### src/rtl/fact_bcd_conv.sv
// -----------------------------------------------------------------------------
// fact_bcd_conv
//
// Sequential binary-to-BCD converter for the factorial stage result. It uses
// shift-and-add-3 (double-dabble) and processes one binary bit per clock. It
// also reports how many decimal digits are significant, so the readout stage
// can blank leading zeros.
//
// DIGITS must be large enough that 10^DIGITS > 2^(WIDTH*11).
//
// Ports:
//   clk      rising-edge clock
//   rst_n    asynchronous active-low reset
//   start    request a conversion of facto (sampled only while idle)
//   facto    binary value from the factorial stage, captured on accepted start
//   busy     high while a conversion is in progress
//   done     one-cycle pulse when bcd/ndigits update
//   bcd      packed BCD result, digit 0 in bits [3:0]
//   ndigits  number of significant digits (1..DIGITS); 0 only out of reset
// -----------------------------------------------------------------------------
module fact_bcd_conv #(
  parameter int WIDTH  = 4,
  parameter int DIGITS = 14
) (
  input  logic                   clk,
  input  logic                   rst_n,
  input  logic                   start,
  input  logic [WIDTH*11-1:0]    facto,
  output logic                   busy,
  output logic                   done,
  output logic [DIGITS*4-1:0]    bcd,
  output logic [3:0]             ndigits
);

  localparam int BIN_W = WIDTH * 11;
  localparam int BCD_W = DIGITS * 4;
  localparam int CNT_W = $clog2(BIN_W + 1);

  typedef enum logic [1:0] {
    IDLE,
    SHIFT,
    FINISH
  } state_t;

  state_t             state;
  state_t             state_nxt;
  logic [BIN_W-1:0]   bin_sr;
  logic [BCD_W-1:0]   scratch;
  logic [BCD_W-1:0]   scratch_adj;
  logic [CNT_W-1:0]   bit_cnt;

  // Position of the highest nonzero digit plus one; an all-zero value still
  // shows a single "0" digit.
  function automatic logic [3:0] sig_digits(input logic [BCD_W-1:0] v);
    logic [3:0] n;
    n = 4'd1;
    for (int i = 1; i < DIGITS; i++) begin
      if (v[i*4 +: 4] != 4'd0) n = 4'(i + 1);
    end
    return n;
  endfunction

  // Add-3 correction on every digit in parallel, ahead of the shift. A digit
  // of 5..9 becomes 8..12, so after doubling it carries into the next digit
  // and no digit ever holds 10..15.
  always_comb begin
    // NOTE: default assignment first so every path drives scratch_adj and no
    // latch is inferred.
    scratch_adj = scratch;
    for (int i = 0; i < DIGITS; i++) begin
      if (scratch[i*4 +: 4] >= 4'd5) scratch_adj[i*4 +: 4] = scratch[i*4 +: 4] + 4'd3;
    end
  end

  // Next-state logic. The counter holds the number of shifts still to do, so
  // the shift taken with bit_cnt == 1 is the last one.
  always_comb begin
    state_nxt = state;
    unique case (state)
      IDLE:    if (start) state_nxt = SHIFT;
      SHIFT:   if (bit_cnt == CNT_W'(1)) state_nxt = FINISH;
      FINISH:  state_nxt = IDLE;
      default: state_nxt = IDLE;
    endcase
  end

  // State register and datapath. busy is decoded from the next state, so it
  // is a true register output that is already high in the first SHIFT cycle.
  always_ff @(posedge clk or negedge rst_n) begin
    if (!rst_n) begin
      state   <= IDLE;
      busy    <= 1'b0;
      done    <= 1'b0;
      bcd     <= '0;
      ndigits <= '0;
      bin_sr  <= '0;
      scratch <= '0;
      bit_cnt <= '0;
    end else begin
      // NOTE: non-blocking assignments so every register samples the values
      // from before this edge, whatever the statement order.
      state <= state_nxt;
      busy  <= (state_nxt != IDLE);
      done  <= 1'b0;
      unique case (state)
        IDLE: begin
          if (start) begin
            bin_sr  <= facto;
            scratch <= '0;
            bit_cnt <= CNT_W'(BIN_W);
          end
        end
        SHIFT: begin
          // The binary MSB enters bit 0 of scratch digit 0.
          {scratch, bin_sr} <= {scratch_adj[BCD_W-2:0], bin_sr, 1'b0};
          bit_cnt           <= bit_cnt - CNT_W'(1);
        end
        FINISH: begin
          bcd     <= scratch;
          ndigits <= sig_digits(scratch);
          done    <= 1'b1;
        end
        default: ;
      endcase
    end
  end

endmodule

### config.mk
export PLATFORM = asap7
export DESIGN_NAME = fact_bcd_conv
export DESIGN_NICKNAME = d
export VERILOG_FILES = /design/src/rtl/fact_bcd_conv.sv
export SDC_FILE = /design/constraint.sdc
export NUM_CORES = 1
export LEC_CHECK = 0
export BUFFER_PORTS_ARGS = -buffer_cell BUFx2_ASAP7_75t_R
export CELL_PAD_IN_SITES_DETAIL_PLACEMENT = 1
export CELL_PAD_IN_SITES_GLOBAL_PLACEMENT = 2
export CORE_UTILIZATION = 44
export CORNER = TC
export CTS_CLUSTER_DIAMETER = 20
export DETAILED_ROUTE_END_ITERATION = 10
export GPL_TIMING_DRIVEN = 1
export PLACE_DENSITY_LB_ADDON = 0.12
export SETUP_SLACK_MARGIN = 40.0
export SLEW_MARGIN = 20
export SYNTH_ARGS = -nofsm -noshare
export SYNTH_HDL_FRONTEND = slang
export SYNTH_SLANG_ARGS = --single-unit
### constraint.sdc
# times in ps, capacitances in fF
create_clock -name clk -period 460 [get_ports clk]
set_input_delay 69 -clock clk [delete_from_list [all_inputs] [get_ports clk]]
set_output_delay 69 -clock clk [all_outputs]
set_load 2 [all_outputs]
Word-level counts from Yosys, hierarchy flattened
Index checks and enable logic that the tools add are counted.
W data, S select, Z words.

cells by class
  $add $sub $neg = 15
  order comparisons = 14
  eq/ne operators = 4
  multiplexer cells = 37
  reductions and logical operators = 17

operators with widths
  cell                   count
  $pmux W56 S2           1
  $mux W4                25
  $pmux W44 S2           1
  $ge A4 B3 Y1 const B   14
  $mux W56               1
  $add A4 B2 Y4 const B  13
  $reduce_bool A4 Y1     13
  $mux W44               1
  $pmux W6 S2            1
  $eq A6 B1 Y1 const B   1
  $mux W2                3
  $mux W6                1
  $sub A6 B1 Y6 const B  1
  $pmux W2 S2            1
  $reduce_bool A2 Y1     2
  $add A3 B2 Y3 const B  1
  $mux W3                1
  $eq A2 B1 Y1 const B   1
  $eq A2 B2 Y1 const B   1
  $logic_not A2 Y1       1
  $ne A2 B2 Y1 const B   1
  $reduce_and A2 Y1      1
  $mux W1                1

storage, ports and cells
  register bits = 170
  input bits = 47
  logic and storage cells = 95

Depth between registers and ports, before layout
  depth after elaboration = 14
  depth in mapped cells = 7
  mapped depth without buffers = 6

Worst setup path after synthesis
OpenSTA, ideal clock, no wires.

  kind = register -> register
  start = register state[0]
  end = register bit_cnt[5]
  setup time = 18.8 ps
  arrival time = 234.5 ps
  path slack = 206.7 ps
  stages on the path, launching flop included = 8
  path through = DFFASRHQNx1 INVx2 OAI21x1 INVx2 BUFx6f AND3x1 XNOR2x1 AO21x2

between the ends
  word-level cells in the longest chain between the ends = 3
  elaborated cells on any way between the ends = 6
  those cells by class = eq/ne (2); mux (1); reduce/logical (3)

RTL lines
  item                                                          line  text
  from (decl)                                                   45    state_t state;
  from (signal assigned)                                        102   state <= state_nxt;
  $eq A2 B1 Y1 or $logic_not A2 Y1 (tied branches)              105   unique case (state)
  $reduce_bool A2 Y1 (no line) or $ne A2 B2 Y1 (tied branches)  -
  $reduce_and A2 Y1 (no line)                                   -
  to (signal assigned)                                          110   bit_cnt <= CNT_W'(BIN_W);
  to (signal assigned)                                          116   bit_cnt <= bit_cnt - CNT_W'(1);
  to (decl)                                                     50    logic [CNT_W-1:0] bit_cnt;

Several ways; a longest one is shown, not always the timed one.
A chain may end at the register's enable or synchronous reset.

Final worst setup path
  start = register state[0]
  end = register bcd[34]

between the ends
  word-level cells in the longest chain between the ends = 1

RTL lines
  item                  line  text
  $eq A2 B2 Y1          105
  to (signal assigned)  119   bcd <= scratch;
  to (decl)             31    output logic [DIGITS*4-1:0] bcd,

No other way between the ends.

==> flow_summary_export.csv <==
group,metric,value,unit
outcome,status,"complete, no violations",
placed_design,place_inst,1256,
floorplanning,die_h,19.3,µm
clock_tree,worst_setup_hold_path_clk_slew,19,ps
critical_path,worst_setup_path_start_kind,"register",
finish,drive_above_1_share,23.3,%
global_route,grt_max_degree,71,
sta,fmax,2.89,GHz
finish,fin_cells,1291,
logic_synthesis,syn_avg_cell_area,0.145,µm²
placed_design,port_buffers,108,
sta,relSlewSlack,42.1,%
sta,hold_ws,16.3,ps
logic_synthesis,ys_seq_elements,170,
detailed_routing,wl,2.74,mm
sta,clock_skew,6.13,ps
pwr,p_int,1.37,mW
clock_tree,insertion_delay,87,ps
detailed_routing,num_vias,9324,
sta,hold_violations,0,
finish,nets,1199,
sta,finalCriticalPeriod,346,ps
critical_path,crit_fanout,59,
pwr,power.share.switching,39.7,%
finish,final_cell_mix,"170 x DFFASRHQNx1, 170 x TIEHIx1, 138 x AO21x1, 114 x INVx1, 110 x BUFx2",
finish,antenna_cells,0,
detailed_routing,drtAntennaViolNets,0,
sta,slew_violations,0,
floorplanning,die_w,19.3,µm
sta,setup_viol,0,
detailed_routing,first_pass_iters,4,
pwr,p_clk_share,16.4,%
finish,area_growth,15.0,%
sta,worstMarginPinSlew,185,ps
clock_tree,numCtsBuffers,17,
clock_tree,clockBufferDepth,2,
pwr,p_sw,905,µW
pwr,p_comb_share,44.7,%
floorplanning,core_area,294,µm²
critical_path,arrival,411,ps
floorplanning,design.die.area,374,µm²
min_path,worstHoldPathType,"input pin to asynchronous set/reset pin",
global_route,grt.total_usage,9.24,%
placed_design,pre_cts_slack,123,ps
logic_synthesis,synth_area_leaders,"DFFASRHQNx1 49%, AO21x1 9.1%, OAI22x1 7.4%",
finish,nFillCells,2043,
pwr,p_leak,105,nW
sta,timing.final.ws_setup,114,ps
clock_tree,ctsRootBufferMaster,"BUFx4",
logic_synthesis,synth_top_cell_area_share,48.7,%
sta,period_share,75.3,%
clock_tree,cts.sinks,170,
logic_synthesis,ys_types,31,
logic_synthesis,netlist_instances,915,
critical_path,reg2reg_slack,114,ps
floorplanning,placementRows,63,
logic_synthesis,yosys.area.top_type,"DFFASRHQNx1",
detailed_routing,routed_via_density,7.22,
clock_tree,holdBufCountCts,1,
clock_tree,cts_setup_buffers,0,
floorplanning,initial_utilization,45.1,%
placed_design,hpwl,1.79,mm
logic_synthesis,netlist_area,132,µm²
critical_path,critPathRequiredTime,525,ps
sta,tns,0,ps
pwr,ir_worst_vdd,4.33,mV
global_route,grt_pass1_vias,9070,
floorplanning,ios,109,
sta,rsz0062_at_grt,"no",
detailed_routing,wl_per_cell,2.13,µm
clock_tree,cts_tree,"done",
clock_tree,cts_resized,0,
placed_design,finalWeightedCongestion,0.547,
global_route,grt_pass1_wl,4.48,mm
clock_tree,cts-htree-levels,4,
critical_path,end_kind,"register",
detailed_routing,drt_iter0_drc,361,
flow_run,drv_cap,0,
logic_synthesis,seq_area_frac_synth,48.7,%
pwr,power_density,15000,mW/mm²
global_route,overflow,0,
detailed_routing,drt_drc_violations_left,0,
pwr,seqPwrFrac,38.9,%
critical_path,path_class,"register to register",
logic_synthesis,ys.warnings.count,1,
==> power by group through the flow <==
stage               sequential, mW  clock, mW  combinational, mW
CTS                          0.886      0.380               1.02
global route                 0.904      0.392               1.07
finish                       0.886      0.375               1.02
detailed placement           0.895          0               1.02
global placement             0.894          0               1.01
floorplan                    0.801          0              0.963
==> registers in the layout, summed over array words and instances, names as in the netlist <==
signal,flops
state,2
bit_cnt,6
bcd,56
ndigits,4
bin_sr,44
done,1
scratch,56
busy,1
==> logic make-up after synthesis <==
group,synth area share (%)
buffers and inverters,8.64
AOI/OAI and AO/OA,27.9
DFF,48.7
and+or+nand+nor,13.1
xor gates and xnor gates,1.71
other,0.0330
==> worst max-delay path: stages (launching register included) <==
cell and delay, ps:
DFFASRHQNx1 65, BUFx3 58, NAND2x1 64, INVx3 18, BUFx6f 38, NAND2x1 26
OA21x2 25
==> path summary, 6_finish.rpt <==
| path | cells after the start | end | startpoint |
|---|---|---|---|
| setup reg to reg | 6 | bcd[34]$_DFFE_PN0P_ | state[0]$_DFF_PN0_ |
| hold / removal | 3 | bin_sr[31]$_DFFE_PN0P_ | rst_n |
| min in group clk | 3 | bin_sr[15]$_DFFE_PN0P_ | facto[15] |
| max in group asynchronous | 4 | scratch[7]$_DFFE_PN0P_ | rst_n |
| setup / recovery | 6 | bcd[34]$_DFFE_PN0P_ | state[0]$_DFF_PN0_ |
| hold reg to reg | 1 | ndigits[3]$_DFFE_PN0P_ | ndigits[3]$_DFFE_PN0P_ |
==> final cells by class <==
cell class / count / area [µm²] / area share, %
Multi-Input combinational cell: 549 / 56.5 / 37.1
Sequential cell: 170 / 64.4 / 42.3
Clock buffer: 21 / 4.13 / 2.71
Inverter: 117 / 5.18 / 3.40
Tie cell: 170 / 7.44 / 4.88
Timing Repair Buffer: 127 / 9.89 / 6.49
Clock inverter: 11 / 1.04 / 0.680
Tap cell: 126 / 3.67 / 2.41
==> cell usage after synthesis <==
cell type    instances
TIEHIx1              1
AO22x1               2
OA21x2              70
AO221x1              2
AND4x1              14
BUFx2               58
NOR2x1              50
XNOR2x2             13
AND5x1               2
OR3x1               39
INVx1              115
AND2x2               9
OAI21x1             12
AND3x1              18
AO21x1             138
OA31x2               1
XNOR2x1              1
AO32x1              26
AOI21x1              2
BUFx3               13
BUFx6f               4
OAI22x1             67
DFFASRHQNx1        170
AO222x2              1
OA211x2             15
AOI211x1             1
INVx2                2
AOI22x1              2
NAND2x1             63
AO21x2               1
BUFx4f               3
==> metal layers <==
| metal | vias to the layer above | global-route usage (%) | wire [µm] |
|---|---|---|---|
| M6 | 0 | 0 | 0 |
| M5 | 0 | 2.05 | 57 |
| M4 | 65 | 2.65 | 206 |
| M3 | 397 | 19.3 | 1390 |
| M2 | 5422 | 21.1 | 1090 |
| M1 | 3440 | - | - |
| M7 | - | 0 | 0 |
==> metrics by stage <==
step | utilization (%) | total power [mW] | cell area, µm²
global placement | 50.0 | 1.91 | 147
global route | 51.8 | 2.37 | 152
finish | 51.8 | 2.28 | 152
detailed placement | 50.0 | 1.92 | 147
CTS | 51.8 | 2.29 | 152
floorplan | - | 1.76 | 140
No activity file was read; power rests on OpenSTA's default activity.
